<file path="src/rtl/hanoi_solver_if.sv">
// Request/status bundle for the Tower of Hanoi engine.
// The environment drives moves and starts the solver through master; the engine is the slave.
interface hanoi_solver_if #(
    parameter int NDISCS = 8,
    parameter int PEGW   = 2,
    parameter int CNTW   = 32
);
    logic                     move_valid;
    logic [PEGW-1:0]          from;
    logic [PEGW-1:0]          to;
    logic                     auto_start;
    logic                     busy;
    logic                     done;
    logic                     illegal;
    logic [CNTW-1:0]          move_count;
    logic [NDISCS*PEGW-1:0]   disc_peg;

    modport master (
        output move_valid, from, to, auto_start,
        input  busy, done, illegal, move_count, disc_peg
    );

    modport slave (
        input  move_valid, from, to, auto_start,
        output busy, done, illegal, move_count, disc_peg
    );
endinterface

</file>
<file path="src/rtl/hanoi_solver.sv">
// Parametrised Tower of Hanoi engine: manual moves with legality check, plus an
// autonomous iterative solver that emits the optimal move sequence on pegs 0..2.
module hanoi_solver #(
    parameter int NDISCS = 8,
    parameter int NPEGS  = 3,
    parameter int PEGW   = 2,
    parameter int TARGET = 1,
    parameter int CNTW   = 32
) (
    input  logic          clock,
    input  logic          reset,
    hanoi_solver_if.slave bus
);
    localparam int NSLOT = 1 << PEGW;
    localparam int TW    = $clog2(NDISCS + 1);
    // Direction disc 0 cycles through pegs 0..2 so the tower lands on TARGET.
    localparam int DSTEP = (NDISCS % 2 == 1) ? TARGET : 3 - TARGET;

    typedef enum logic [1:0] {IDLE, AUTO_SMALL, AUTO_OTHER} state_t;

    state_t              state, state_next;
    logic [PEGW-1:0]     pegs [NDISCS];
    logic [TW-1:0]       top  [NSLOT];
    logic [CNTW-1:0]     count;
    logic                illegal_q;

    logic                all_home;
    logic                rest_on_target;
    logic                legal;
    logic [PEGW-1:0]     small_dst;
    logic [PEGW-1:0]     peg_a, peg_b;

    logic                move_en;
    logic [TW-1:0]       move_disc;
    logic [PEGW-1:0]     move_dst;
    logic                illegal_next;

    // Board summary: top disc of every peg slot, plus whole-tower predicates.
    always_comb begin
        all_home       = 1'b1;
        rest_on_target = 1'b1;
        for (int i = 0; i < NDISCS; i++) begin
            if (pegs[i] != '0) all_home = 1'b0;
            if (i > 0 && pegs[i] != PEGW'(TARGET)) rest_on_target = 1'b0;
        end
        for (int p = 0; p < NSLOT; p++) begin
            top[p] = TW'(NDISCS);
            for (int i = NDISCS - 1; i >= 0; i--) begin
                if (pegs[i] == PEGW'(p)) top[p] = TW'(i);
            end
        end
    end

    assign legal = (int'(bus.from) < NPEGS) && (int'(bus.to) < NPEGS) &&
                   (bus.from != bus.to) &&
                   (top[bus.from] < TW'(NDISCS)) &&
                   (top[bus.from] < top[bus.to]);

    assign small_dst = PEGW'((int'(pegs[0]) + DSTEP) % 3);

    // The two solver pegs not holding disc 0.
    always_comb begin
        case (pegs[0])
            PEGW'(0): begin peg_a = PEGW'(1); peg_b = PEGW'(2); end
            PEGW'(1): begin peg_a = PEGW'(0); peg_b = PEGW'(2); end
            default:  begin peg_a = PEGW'(0); peg_b = PEGW'(1); end
        endcase
    end

    always_comb begin
        // NOTE: every output of this block gets a default first, so no path leaves one unassigned and no latch is inferred.
        state_next   = state;
        move_en      = 1'b0;
        move_disc    = '0;
        move_dst     = '0;
        illegal_next = 1'b0;
        case (state)
            IDLE: begin
                if (bus.auto_start) begin
                    if (all_home) state_next   = AUTO_SMALL;
                    else          illegal_next = 1'b1;
                end else if (bus.move_valid) begin
                    if (legal) begin
                        move_en   = 1'b1;
                        move_disc = top[bus.from];
                        move_dst  = bus.to;
                    end else begin
                        illegal_next = 1'b1;
                    end
                end
            end
            AUTO_SMALL: begin
                move_en   = 1'b1;
                move_disc = '0;
                move_dst  = small_dst;
                // The tower completes only on the final move, which is always a disc-0 move.
                state_next = (small_dst == PEGW'(TARGET) && rest_on_target) ? IDLE : AUTO_OTHER;
            end
            AUTO_OTHER: begin
                move_en    = 1'b1;
                state_next = AUTO_SMALL;
                if (top[peg_a] < top[peg_b]) begin
                    move_disc = top[peg_a];
                    move_dst  = peg_b;
                end else begin
                    move_disc = top[peg_b];
                    move_dst  = peg_a;
                end
            end
            default: state_next = IDLE;
        endcase
    end

    // NOTE: sequential state uses non-blocking assignments so every register samples pre-edge values.
    always_ff @(posedge clock or posedge reset) begin
        if (reset) state <= IDLE;
        else       state <= state_next;
    end

    always_ff @(posedge clock or posedge reset) begin
        if (reset) begin
            // NOTE: the disc array is architectural state, so it is reset element by element rather than left to power-up.
            for (int i = 0; i < NDISCS; i++) pegs[i] <= '0;
            count     <= '0;
            illegal_q <= 1'b0;
        end else begin
            illegal_q <= illegal_next;
            if (move_en) begin
                for (int i = 0; i < NDISCS; i++) begin
                    if (move_disc == TW'(i)) pegs[i] <= move_dst;
                end
                if (count != '1) count <= count + CNTW'(1);
            end
        end
    end

    for (genvar g = 0; g < NDISCS; g++) begin : g_pack
        assign bus.disc_peg[g*PEGW +: PEGW] = pegs[g];
    end

    assign bus.busy       = (state != IDLE);
    assign bus.done       = rest_on_target && (pegs[0] == PEGW'(TARGET));
    assign bus.illegal    = illegal_q;
    assign bus.move_count = count;
endmodule

</file>
<file path="src/flat_wrapper.sv">
// flat-port wrapper written by rule: the top's interface ports become plain ports
module hanoi_solver_flat 
#(
    parameter int NDISCS = 8,
    parameter int NPEGS  = 3,
    parameter int PEGW   = 2,
    parameter int TARGET = 1,
    parameter int CNTW   = 32
)
  (clock, reset, bus_move_valid, bus_from, bus_to, bus_auto_start, bus_busy, bus_done, bus_illegal, bus_move_count, bus_disc_peg);
  hanoi_solver_if #(.NDISCS(NDISCS), .PEGW(PEGW), .CNTW(CNTW)) bus_i ();
  input  logic clock;
  input  logic reset;
  input wire logic [$bits(bus_i.move_valid)-1:0] bus_move_valid;
  input wire logic [$bits(bus_i.from)-1:0] bus_from;
  input wire logic [$bits(bus_i.to)-1:0] bus_to;
  input wire logic [$bits(bus_i.auto_start)-1:0] bus_auto_start;
  output wire logic [$bits(bus_i.busy)-1:0] bus_busy;
  output wire logic [$bits(bus_i.done)-1:0] bus_done;
  output wire logic [$bits(bus_i.illegal)-1:0] bus_illegal;
  output wire logic [$bits(bus_i.move_count)-1:0] bus_move_count;
  output wire logic [$bits(bus_i.disc_peg)-1:0] bus_disc_peg;
  assign bus_i.move_valid = bus_move_valid;
  assign bus_i.from = bus_from;
  assign bus_i.to = bus_to;
  assign bus_i.auto_start = bus_auto_start;
  assign bus_busy = bus_i.busy;
  assign bus_done = bus_i.done;
  assign bus_illegal = bus_i.illegal;
  assign bus_move_count = bus_i.move_count;
  assign bus_disc_peg = bus_i.disc_peg;
  hanoi_solver #(.NDISCS(NDISCS), .NPEGS(NPEGS), .PEGW(PEGW), .TARGET(TARGET), .CNTW(CNTW)) u_core (.clock(clock), .reset(reset), .bus(bus_i));
endmodule
</file>
<file path="config.mk">
export PLATFORM = asap7
export DESIGN_NAME = hanoi_solver_flat
export DESIGN_NICKNAME = d
export VERILOG_FILES = /design/src/rtl/hanoi_solver_if.sv /design/src/rtl/hanoi_solver.sv /design/src/flat_wrapper.sv
export SDC_FILE = /design/constraint.sdc
export NUM_CORES = 1
export LEC_CHECK = 0
export BUFFER_PORTS_ARGS = -buffer_cell BUFx2_ASAP7_75t_R
export CORE_ASPECT_RATIO = 0.7
export CORE_MARGIN = 1
export CORE_UTILIZATION = 60
export CORNER = BC
export CTS_BUF_LIST = BUFx8_ASAP7_75t_R
export DETAILED_ROUTE_END_ITERATION = 6
export PLACE_DENSITY = 0.83
export SYNTH_ARGS = -nofsm -noshare
export SYNTH_HDL_FRONTEND = slang
export SYNTH_SLANG_ARGS = --single-unit
</file>
<file path="constraint.sdc">
# times in ps, capacitances in fF
create_clock -name clock -period 490 [get_ports clock]
set_input_delay 24.5 -clock clock [delete_from_list [all_inputs] [get_ports clock]]
set_output_delay 24.5 -clock clock [all_outputs]
set_load 3 [all_outputs]
</file>
Word level (Yosys, flattened, before mapping)
Cells that the tools add are included.

Bits of input ports: 8. Memories kept: 0. RAM bits: 0. Register bits after elaboration: 51. Bits in latches: 0. Word-level logic and storage cells: 193. Output and inout port bits: 51. ROM bits: 0.

Bitwise gates (word level): 4. Add/subtract/negate cells: 2. Equality and inequality tests: 45. Shift operators: 0. Reduce and logical (&&, ||, !) cells: 37. Muxes and demuxes: 84. Div/mod/pow operators: 1. $lt $le $gt $ge: 9. Multiply operators: 0.

Operators with widths (count): $mux 4 (44); $eq 2x2->1 const B (17); $add 32x1->32 const B (1); $bmux 4 s2 (4); $mod 32x3->32 const B (1); $ne 32x32->1 const B (1); $mux 1 (24); $eq 2x1->1 const B (10); $reduce_and 2->1 (10); $logic_not 2->1 (9); $reduce_bool 2->1 (9); $eq 4x3->1 const B (4); $mux 2 (8); $ne 2x1->1 const B (8); $ge 3x3->1 const B (4); $pmux 2 s3 (2); $not 2->3 (3); $eq 4x2->1 const B (2); $lt 4x4->1 (2); $pmux 4 s2 (1); $logic_and 1x1->1 (6); $eq 4x1->1 const B (1); $logic_not 4->1 (1); $lt 2x2->1 const B (2); other kinds (7) (8).

Longest topological paths before layout
Gate-level depths: netlist of run 1.

Depth in word-level cells: 21. Mapped depth: 15. Mapped depth without buffers: 11.

Worst setup path before layout of run 1
No wires, ideal clock.

Path type: flip-flop to flip-flop. From: register u_core.count[1] (netlist: u_core.bus.move_count[1]). To: register u_core.count[15] (netlist: u_core.bus.move_count[15]). Period minus slack after synthesis: 356.3 ps. Cell stages (with the launch flop): 11. Slack: 133.7 ps. Buffers on the path: 1. Setup time: 15.4 ps. Data arrival time: 340.9 ps. Data required time: 474.6 ps. Path through: DFFASRHQNx1 OR5x1 OR5x1 OR4x2 OR5x1 OR2x2 OR5x1 OAI21x1 BUFx6f OR5x1 XNOR2x1.

Longest elaborated chain between the ends: 2. Elaborated cells on any way between the ends: 3. Those cells by class: 1 x add/sub; 1 x eq/ne; 1 x reduce/logical.

Ends and longest elaborated chain: from (decl) (RTL line hanoi_solver.sv:24) `logic [CNTW-1:0] count;`; from (signal assigned) (RTL line hanoi_solver.sv:132) `if (count != '1) count <= count + CNTW'(1);`; parallel branches: the longest is 2 deep, another holds $add 32x1->32.

Parallel ways; which one is timed is not known. A chain may end at the register's enable or synchronous reset.

Final worst setup path of run 1
From: register u_core.pegs, in the netlist u_core.bus.disc_peg[8]. To: register u_core.count[7] (netlist: u_core.bus.move_count[7]).

Longest elaborated chain between the ends: 17. Elaborated cells on any way between the ends: 39. Those cells by class: 2 x order compare; 3 x eq/ne; 30 x mux; 4 x reduce/logical.

Ends and longest elaborated chain: from (decl) (RTL line hanoi_solver.sv:22) `logic [PEGW-1:0] pegs [NDISCS];`; from (signal, indexed assignment) (RTL line hanoi_solver.sv:130) `if (move_disc == TW'(i)) pegs[i] <= move_dst;`; $eq 2x2->1 (tied with other cells) (RTL line hanoi_solver.sv:49) `if (pegs[i] == PEGW'(p)) top[p] = TW'(i);`; $mux 4 (5 in a row) (RTL line hanoi_solver.sv:49); $bmux 4 s2 (RTL line hanoi_solver.sv:56, hanoi_solver.sv:57); $mux 4 (not written as such) (2 in a row) (RTL line hanoi_solver.sv:56, hanoi_solver.sv:57); $lt 4x4->1 (RTL line hanoi_solver.sv:56) `(top[bus.from] < TW'(NDISCS)) &&`; $logic_and 1x1->1 (RTL line hanoi_solver.sv:55) `(bus.from != bus.to) &&`; $logic_and 1x1->1 * (RTL line hanoi_solver.sv:56); $mux 1 * (RTL line hanoi_solver.sv:83) `if (legal) begin`; $mux 1 * (RTL line hanoi_solver.sv:82) `end else if (bus.move_valid) begin`; $mux 1 * (RTL line hanoi_solver.sv:79) `if (bus.auto_start) begin`; $pmux 1 s2 * (RTL line hanoi_solver.sv:77) `case (state)`; $reduce_and 2->1 (no line) *.

Every way passes the cells marked *; elsewhere a longest branch is shown, timed or not. The select of a mux whose other input is x is not followed.

==> results.py, run 1 <==
metrics = {
    "job": {
        "maxCapViolCount": 0,
    },
    "routing": {
        "m4_wirelength_um": 229,
        "drt-m2-wl_um": 456,
        "avgRoutedWirePerCell_um": 2.172,
        "drt_iter0_drc": 167,
        "via_per_inst": 8.100,
        "dr_wl_m3_um": 608,
        "dr.pass1.iters": 4,
        "dr_total_vias": 4941,
        "postRouteAntennaNets": 0,
        "drc": 0,
        "wl_um": 1325,
    },
    "sta": {
        "rsz0062_at_grt": "no",
        "max_freq_ghz": 2.358,
        "setup_slack_ps": 65.91,
        "setup_tns_ps": 0,
        "fin_crit_ps": 424.1,
        "maxSlewViolCount": 0,
        "setup_viol": 0,
        "slew_headroom_pct": 62.32,
        "hold_violations": 0,
        "finalCritPeriodShare_pct": 86.55,
        "clock_skew_ps": 2.857,
        "tightest_slew_ps": 120.6,
    },
    "place": {
        "dp_hpwl_um": 1036,
        "port_buffers": 58,
        "pre_cts_slack_ps": 72.41,
        "gp_congestion": 0.6606,
    },
    "cts": {
        "clock_latency_ps": 39,
        "cts_tree": "done",
        "cts.clk_slew.worst_paths_ps": 15,
        "cts_inserted_buffers": 5,
        "clockBufferDepth": 2,
        "clock_sinks": 51,
        "cts_resized": 0,
        "cts_max_level": 2,
        "cts_setup_buffers": 0,
        "ctsHoldBuffers": 0,
        "root_buffer": "BUFx8",
    },
    "critical_path": {
        "path_class": "reg -> reg",
        "crit_chain": "AOI22x1 -> AO211x2 -> INVx1 -> AO32x1 -> AO21x1 -> OR2x2 -> OA211x2 -> AOI21x1 -> OAI21x1 -> BUFx3 -> OR4x1 -> XNOR2x2",
        "critPathSlowestCell": "DFFASRHQNx1",
        "crit_arrival_ps": 448,
        "required_ps": 514,
        "crit_path_end_kind": "register",
        "slowest_delay_ps": 78,
        "start_kind": "register",
        "critPathMaxFanout": 31,
    },
    "power": {
        "power.total_mw": 0.4727,
        "ir_drop_mv": 1.981,
        "power_leakage_nw": 43.17,
        "powerDensity_nw_per_um2": 6938,
    },
    "layout": {
        "antenna_cells": 0,
        "fillers": 532,
        "syn2layout_area_growth_pct": 10.84,
        "layout.nets": 555,
        "drive_gt1_share_pct": 31.20,
        "final_util_pct": 67.60,
    },
    "synth": {
        "synthesis.area_sq_um": 61.47,
        "syn_inst": 461,
        "ys_ff_latch": 51,
        "ys_types": 44,
        "async_flop_share_pct": 100.0,
        "ys_dominant_reg_cell": "DFFASRHQNx1",
        "synth-warning-count": 1,
        "synth_area_per_cell_sq_um": 0.1333,
        "synth-seq-area-share_pct": 31.45,
    },
    "grt": {
        "track_usage_pct": 10.81,
        "grt_start_max_net_pins": 52,
        "grt_pass1_wl_um": 2090,
        "grt_overflow": 0,
        "grt_pass1_vias": 4237,
    },
    "worst_hold_path": {
        "min_path_type": "in -> reg",
    },
    "floorplan": {
        "core_area_sq_um": 100.8,
        "io_pins": 59,
        "die_y_um": 10.47,
        "rows": 31,
        "fp.dieArea_sq_um": 147.6,
        "start_util_pct": 60.99,
        "die_x_um": 14.10,
    },
    "outcome": {
        "outcome": "completed",
    },
}
-- layer usage --
metal | GRT usage [%] | up-vias | part of all wire (%)
M7 | 0 | - | 0
M2 | 27.70 | 2631 | 34
M6 | 0 | 0 | 0
M1 | - | 1780 | -
M5 | 1.854 | 0 | 2.3
M4 | 3.911 | 47 | 17
M3 | 19.59 | 483 | 46
-- worst paths after layout --
| path | from | endpoint | slack (ps) | cells past startpoint |
|---|---|---|---|---|
| max | u_core.bus.disc_peg[8]$_DFFE_PP0P_ | u_core.bus.move_count[7]$_DFFE_PP0P_ | 66 | 12 |
| max in group asynchronous | reset | u_core.bus.disc_peg[9]$_DFFE_PP0P_ | 441 | 3 |
| min in group asynchronous | reset | u_core.bus.move_count[26]$_DFFE_PP0P_ | 17 | 3 |
| max reg2reg | u_core.bus.disc_peg[8]$_DFFE_PP0P_ | u_core.bus.move_count[7]$_DFFE_PP0P_ | 66 | 12 |
| min reg2reg | u_core.bus.move_count[31]$_DFFE_PP0P_ | u_core.bus.move_count[31]$_DFFE_PP0P_ | 41 | 1 |
| min | bus_move_valid | u_core.bus.illegal$_DFF_PP0_ | 13 | 3 |
-- report_power, final --
group | switching, mW | internal (mW)
clock network | 0.0524 | 0.0488
registers | 0.0241 | 0.129
logic | 0.120 | 0.0985
total | 0.196 | 0.276
-- sequential cells by signal, summed over array words and instances, names as in the netlist --
signal                 count
u_core.bus.illegal         1
u_core.bus.move_count     32
u_core.state               2
u_core.bus.disc_peg       16
-- layout by cell type, fill, tap and decap left out, types with 3 or more instances in the layout --
| master | netlist | routed |
|---|---|---|
| OA211x2 | 12 | 12 |
| OR5x1 | 10 | 10 |
| XNOR2x2 | 16 | 16 |
| BUFx2 | 14 | 58 |
| AO22x1 | 11 | 11 |
| TIEHIx1 | 1 | 51 |
| INVx2 | 9 | 10 |
| NAND2x1 | 22 | 22 |
| AND3x1 | 8 | 8 |
| OR4x1 | 16 | 16 |
| BUFx8 | 0 | 5 |
| XOR2x2 | 4 | 4 |
| OR2x2 | 9 | 9 |
| AO221x1 | 4 | 4 |
| AO32x1 | 10 | 10 |
| OA22x2 | 3 | 3 |
| DFFASRHQNx1 | 51 | 51 |
| AND5x1 | 5 | 5 |
| AO211x2 | 5 | 5 |
| AO21x1 | 16 | 16 |
| XNOR2x1 | 10 | 10 |
| INVx1 | 51 | 52 |
| AOI21x1 | 27 | 27 |
| BUFx3 | 13 | 4 |
| AND4x1 | 22 | 22 |
| NOR2x1 | 11 | 11 |
| AOI211x1 | 3 | 3 |
| AOI22x1 | 10 | 10 |
| OAI21x1 | 7 | 7 |
| OA21x2 | 10 | 10 |
| AND2x2 | 22 | 22 |
| OR3x1 | 25 | 25 |
-- synthesized netlist by cell type (all sizes together) (3+ instances only) --
| master | instances | share of area, % |
|---|---|---|
| AOI211 | 3 | 0.85 |
| XOR2 | 4 | 1.0 |
| OR4 | 18 | 3.0 |
| AOI21 | 27 | 5.1 |
| AND4 | 22 | 3.7 |
| AO22 | 11 | 2.3 |
| OAI21 | 7 | 1.3 |
| OR2 | 9 | 1.3 |
| AO221 | 4 | 0.95 |
| XNOR2 | 26 | 7.0 |
| AND3 | 8 | 1.1 |
| AO21 | 16 | 2.3 |
| OA22 | 3 | 0.71 |
| OR5 | 10 | 1.9 |
| AND5 | 5 | 0.95 |
| NOR2 | 11 | 1.6 |
| BUF | 33 | 4.8 |
| OA211 | 12 | 2.3 |
| INV | 61 | 4.6 |
| OA21 | 10 | 1.7 |
| AO32 | 10 | 1.9 |
| DFFASRHQN | 51 | 31 |
| NAND2 | 22 | 3.1 |
| AOI22 | 10 | 2.4 |
| AND2 | 22 | 3.1 |
| OR3 | 27 | 3.9 |
| AO211 | 5 | 1.9 |
-- layout make-up --
cell class / instances / area [sq um] / area share, %
multi-input combinational: 315 / 36.29 / 53.26
sequential: 51 / 19.33 / 28.38
timing repair buffer: 62 / 4.578 / 6.719
inverter: 61 / 2.829 / 4.152
tie: 51 / 2.231 / 3.274
tap: 62 / 1.808 / 2.654
clock buffer: 5 / 0.8748 / 1.284
clock inverter: 3 / 0.1895 / 0.2782
-- stage by stage --
stage / cell area, sq um / hold WS, ps / cells
detailed placement: 67.07 / 40.69 / 602
finish: 68.13 / 12.60 / 610
CTS: 68.13 / 11.88 / 610
global route: 68.13 / 11.46 / 610
global placement: 67.07 / 38.95 / 602
floorplan: 63.66 / 37.24 / 511
-- worst max-delay path: cells and delay by family, from the launching register on --
family | cells | cell delay, ps
and+or+nand+nor | 2 | 57
buffers and inverters | 2 | 40
xor gates and xnor gates | 1 | 22
AOI/OAI and AO/OA | 7 | 200
DFF | 1 | 78
-- cells by family (layout without fill, tap and decap cells) --
kind of cell	Yosys count	after routing	share of synthesized area (%)
AND/OR/NAND/NOR	156	156	24.19
AO/OA/AOI/OAI	129	129	26.78
buffers and inverters	94	131	9.440
flip-flops	51	51	31.45
XOR/XNOR	30	30	8.065
other	1	51	0.07116
Note: power is estimated with default switching activity, not from simulation.
==> run 2, diff against run 1 <==
- CORE_UTILIZATION: 60 -> 61
- PLACE_DENSITY: 0.83 -> 0.85
==> run 2 against run 1 <==
Effect of this change:
- hold slack worse by 0.54 ps
- clock skew decreased by 0.50 ps
- critical path depth unchanged
- clock-buffer cell count up 2
- die area down 1.4%
- critical path type unchanged
- non-clock buffer count up 3
- register-to-register slack lost 25 ps
- via count is 2.2% higher
- highest routed layer is now M6
- sequential cell count unchanged
==> results.py, run 2 (synthesis results as in run 1) <==
metrics = {
    "critical_path": {
        "slowest_delay_ps": 83,
        "critPathSlowestCell": "DFFASRHQNx1",
        "crit_chain": "INVx2 -> NAND2x1 -> OA211x2 -> AO21x1 -> AO21x1 -> OR2x2 -> OA211x2 -> AOI21x1 -> OAI21x1 -> BUFx6f -> OR4x1 -> XNOR2x2",
        "required_ps": 514,
        "worst-path-stages": 12,
        "path_class": "reg -> reg",
        "regToRegStartpoint": "u_core.bus.disc_peg[1]$_DFFE_PP0P_",
        "crit_path_end_kind": "register",
        "critPathMaxFanout": 20,
        "critPathCapture": "u_core.bus.move_count[7]$_DFFE_PP0P_",
        "critPathTopFamily": "compound AO/OA/AOI/OAI gates",
        "rr_endpoint": "u_core.bus.move_count[7]$_DFFE_PP0P_",
        "reg2reg_slack_ps": 40,
        "start_kind": "register",
        "critPathBufInv": 2,
        "ff2ff_path_depth": 12,
        "critPathLaunch": "u_core.bus.disc_peg[1]$_DFFE_PP0P_",
        "crit_arrival_ps": 473,
    },
    "routing": {
        "via_per_inst": 8.267,
        "dr_total_vias": 5051,
        "drt_iter0_drc": 259,
        "dr.pass1.iters": 4,
        "drc": 0,
        "wl_um": 1350,
        "postRouteAntennaNets": 0,
        "avgRoutedWirePerCell_um": 2.209,
    },
    "sta": {
        "clock_skew_ps": 2.362,
        "hold_violations": 0,
        "finalCritPeriodShare_pct": 91.75,
        "max_freq_ghz": 2.224,
        "rsz0062_at_grt": "no",
        "slew_headroom_pct": 59.83,
        "setup_tns_ps": 0,
        "maxSlewViolCount": 0,
        "tightest_slew_ps": 128.5,
        "holdWs_ps": 12.07,
        "fin_crit_ps": 449.6,
        "setup_viol": 0,
    },
    "cts": {
        "cts_resized": 0,
        "ctsHoldBuffers": 0,
        "clock_latency_ps": 38,
        "cts.clk_slew.worst_paths_ps": 14,
        "cts_setup_buffers": 0,
        "cts_tree": "done",
        "cts_max_level": 2,
        "clock_sinks": 51,
        "clockBufferDepth": 2,
        "root_buffer": "BUFx8",
        "cts_inserted_buffers": 5,
    },
    "power": {
        "power_leakage_nw": 43.93,
        "powerDensity_nw_per_um2": 7119,
        "ir_drop_mv": 2.585,
        "power.total_mw": 0.4887,
    },
    "place": {
        "dp_hpwl_um": 1050,
        "port_buffers": 58,
        "dpl_cell_area_sq_um": 67.33,
        "gp_congestion": 0.6734,
    },
    "grt": {
        "grt_pass1_wl_um": 2148,
        "grt_start_max_net_pins": 52,
        "track_usage_pct": 11.21,
        "grt_overflow": 0,
        "grt_pass1_vias": 4247,
    },
    "layout": {
        "drive_gt1_share_pct": 31.76,
        "fillers": 479,
        "final_common_cell": "BUFx2",
        "mostFrequentLayoutCells": "58 x BUFx2, 51 x INVx1, 51 x DFFASRHQNx1, 51 x TIEHIx1, 27 x AOI21x1",
        "syn2layout_area_growth_pct": 11.67,
        "layout.nets": 558,
        "final_util_pct": 71.01,
        "antenna_cells": 0,
        "largest_reg_flops": 32,
        "multi_input_area_sq_um": 36.29,
        "seqCellArea_sq_um": 19.33,
        "finalInstanceArea_sq_um": 68.64,
    },
    "worst_hold_path": {
        "min_path_type": "in -> reg",
    },
    "floorplan": {
        "rows": 30,
        "die_x_um": 14.00,
        "die_y_um": 10.40,
        "start_util_pct": 63.59,
        "io_pins": 59,
        "core_area_sq_um": 96.67,
        "fp.dieArea_sq_um": 145.6,
    },
    "outcome": {
        "outcome": "completed",
    },
    "job": {
        "maxCapViolCount": 0,
    },
}
==> run 2: cell count changes in the layout (fill, tap and decap cells not counted), sizes merged <==
cell,before,now
BUF,67,72
INV,64,62
==> run 2: cell type report <==
type | count | share of cell area [%]
Tie cell | 51 | 3.250
Inverter | 61 | 4.121
Timing Repair Buffer | 65 | 7.137
Clock inverter | 1 | 0.1274
Clock buffer | 7 | 1.784
Sequential cell | 51 | 28.16
Tap cell | 60 | 2.549
Multi-Input combinational cell | 315 | 52.87
==> run 2: metrics by stage <==
stage,setup slack [ps],std cells
6_report,40.44,611
5_1_grt,31.52,611
4_1_cts,50.67,611
3_5_place_dp,54.11,603
3_3_place_gp,64.00,603
2_1_floorplan,133.7,511
==> run 2: routing by layer <==
layer | vias up | wire length, um | track usage (%)
M4 | 48 | 236 | 3.825
M7 | - | 0 | 0
M6 | 0 | 1 | 0
M2 | 2668 | 478 | 30.02
M5 | 2 | 33 | 2.318
M1 | 1787 | - | -
M3 | 546 | 599 | 19.17
==> run 2: worst register-to-register path, stage delays in order (launching register included) <==
cell         delay [ps]
DFFASRHQNx1          83
INVx2                30
NAND2x1              20
OA211x2              41
AO21x1               16
AO21x1               29
OR2x2                24
OA211x2              28
AOI21x1              39
OAI21x1              40
BUFx6f               28
OR4x1                38
XNOR2x2              21
==> run 2: worst min-delay path by stage <==
stage / start / end / slack [ps] / cells after the start
final: bus_move_valid / u_core.bus.illegal$_DFF_PP0_ / 12 / 3
after CTS: bus_move_valid / u_core.bus.illegal$_DFF_PP0_ / 12 / 3
after global placement: u_core.bus.move_count[31]$_DFFE_PP0P_ / u_core.bus.move_count[31]$_DFFE_PP0P_ / 39 / 1
after global routing: bus_move_valid / u_core.bus.illegal$_DFF_PP0_ / 11 / 3
after floorplan: bus_auto_start / u_core.bus.illegal$_DFF_PP0_ / 37 / 2
after detailed placement: u_core.bus.move_count[31]$_DFFE_PP0P_ / u_core.bus.move_count[31]$_DFFE_PP0P_ / 40 / 1
==> run 2: report_power, final <==
part | switching, mW | internal, mW
registers | 0.0288 | 0.129
clock network | 0.0528 | 0.0659
logic | 0.114 | 0.0974
==> run 3, diff against run 2 <==
- REMOVE_ABC_BUFFERS: default -> 1
==> run 3 against run 2 <==
Effect of this change:
- clock power is 17% lower
- non-clock buffer count is 2 lower
- clock skew is 0.33 ps higher
- die area stayed put
- utilization is 0.51 points lower
- global-route usage is 0.18 points higher
- sequential power hardly changed
- critical endpoint is now u_core.bus.move_count[23]$_DFFE_PP0P_
- largest power group unchanged
==> results.py, run 3 (synthesis results as in run 1) <==
metrics = {
    "power": {
        "seqPwrFrac_pct": 33.5,
        "ir_drop_mv": 2.170,
        "p_comb_share_pct": 45.5,
        "switching_share_pct": 41.27,
        "power_leakage_nw": 43.42,
        "power.switching_mw": 0.1932,
        "powerDensity_nw_per_um2": 6871,
        "power.share.clock_pct": 21.0,
        "power.total_mw": 0.4682,
        "p_int_mw": 0.2749,
    },
    "cts": {
        "clockBufferDepth": 2,
        "clock_sinks": 51,
        "root_buffer": "BUFx8",
        "ctsHoldBuffers": 0,
        "cts.clk_slew.worst_paths_ps": 13,
        "clock_latency_ps": 38,
        "cts_setup_buffers": 0,
        "cts_max_level": 2,
        "cts_tree": "done",
        "cts_resized": 0,
        "cts_inserted_buffers": 5,
    },
    "routing": {
        "postRouteAntennaNets": 0,
        "drc": 0,
        "dr.pass1.iters": 6,
        "wl_um": 1353,
        "via_per_inst": 8.306,
        "avgRoutedWirePerCell_um": 2.225,
        "drt_iter0_drc": 192,
        "dr_total_vias": 5050,
    },
    "sta": {
        "tightest_slew_ps": 115.0,
        "slew_headroom_pct": 64.07,
        "max_freq_ghz": 2.371,
        "finalCritPeriodShare_pct": 86.06,
        "setup_viol": 0,
        "maxSlewViolCount": 0,
        "rsz0062_at_grt": "no",
        "hold_violations": 0,
        "fin_crit_ps": 421.7,
        "setup_tns_ps": 0,
        "clock_skew_ps": 2.690,
    },
    "grt": {
        "grt_start_max_net_pins": 52,
        "grt_pass1_vias": 4292,
        "grt_pass1_wl_um": 2176,
        "track_usage_pct": 11.39,
        "grt_overflow": 0,
    },
    "layout": {
        "fillers": 514,
        "syn2layout_area_growth_pct": 10.86,
        "final_common_cell": "BUFx2",
        "mostFrequentLayoutCells": "58 x BUFx2, 52 x INVx1, 51 x DFFASRHQNx1, 51 x TIEHIx1, 27 x AOI21x1",
        "drive_gt1_share_pct": 31.20,
        "layout.nets": 556,
        "antenna_cells": 0,
        "final_util_pct": 70.50,
        "largest_reg_flops": 32,
    },
    "critical_path": {
        "path_class": "reg -> reg",
        "critPathMaxFanout": 22,
        "start_kind": "register",
        "crit_arrival_ps": 447,
        "critPathLaunch": "u_core.bus.disc_peg[1]$_DFFE_PP0P_",
        "required_ps": 515,
        "ff2ff_path_depth": 12,
        "crit_path_end_kind": "register",
        "regToRegStartpoint": "u_core.bus.disc_peg[1]$_DFFE_PP0P_",
    },
    "worst_hold_path": {
        "min_path_type": "in -> reg",
        "min_from": "bus_move_valid",
        "hold_depth": 3,
    },
    "floorplan": {
        "rows": 30,
        "die_x_um": 14.00,
        "die_y_um": 10.40,
        "io_pins": 59,
        "fp.dieArea_sq_um": 145.6,
        "core_area_sq_um": 96.67,
        "start_util_pct": 63.59,
    },
    "job": {
        "maxCapViolCount": 0,
    },
    "place": {
        "gp_congestion": 0.6598,
        "dp_hpwl_um": 1057,
        "port_buffers": 58,
    },
    "outcome": {
        "outcome": "completed",
    },
}
## run 3: cell types whose count changed in the layout (fill, tap and decap cells not counted), sizes merged
cell | before | now
INV | 62 | 63
BUF | 72 | 68
## run 3: final timing paths
check                      slack [ps]                                    end
max in group asynchronous         443  u_core.bus.move_count[14]$_DFFE_PP0P_
max reg2reg                        68  u_core.bus.move_count[23]$_DFFE_PP0P_
max                                68  u_core.bus.move_count[23]$_DFFE_PP0P_
min                                13           u_core.bus.illegal$_DFF_PP0_
min in group asynchronous          20  u_core.bus.move_count[23]$_DFFE_PP0P_
min reg2reg                        41  u_core.bus.move_count[31]$_DFFE_PP0P_
## run 3: worst max-delay path: stages, from the launching register on
cell and delay (ps):
DFFASRHQNx1 82, INVx2 31, NAND2x1 20, OA211x2 40, AO21x1 15, AO21x1 30, OR2x2 24, OA211x2 28
AOI21x1 14, OAI21x1 25, BUFx6f 26, OR5x1 36, XNOR2x2 21
## run 3: area by class of cell
type                       count  area (sq um)  share of cell area (%)
multi-input combinational    315         36.29                   53.25
sequential                    51         19.33                   28.37
tie                           51         2.231                   3.273
clock inverter                 2        0.1166                  0.1712
timing repair buffer          63         4.724                   6.932
tap                           60         1.750                   2.567
clock buffer                   5        0.8748                   1.284
inverter                      61         2.829                   4.151
## run 3: metrics by stage
step	hold slack, ps	instances	setup WS, ps	area (sq um)
floorplan	37.24	478	66.22	60.68
global placement	39.12	601	81.76	67.16
detailed placement	40.97	601	75.05	67.16
CTS	12.44	608	74.93	68.15
global route	11.78	608	62.99	68.15
finish	12.77	608	68.28	68.15
## run 3: per-layer routing
layer  global-route usage, %  routed length, um  vias to the layer above
M1                         -                  -                     1781
M6                         0                  0                        0
M5                     2.347                 37                        0
M2                     30.20                469                     2711
M7                         0                  0                        -
M3                     19.36                593                      507
M4                     4.399                252                       51
## run 3: power by group through the flow
stage | registers (mW) | logic [mW] | clock network, mW
2_1_floorplan | 0.157 | 0.173 | 0
3_3_place_gp | 0.158 | 0.208 | 0
3_5_place_dp | 0.159 | 0.209 | 0
4_1_cts | 0.156 | 0.210 | 0.0988
5_1_grt | 0.157 | 0.220 | 0.104
6_report | 0.157 | 0.213 | 0.0985
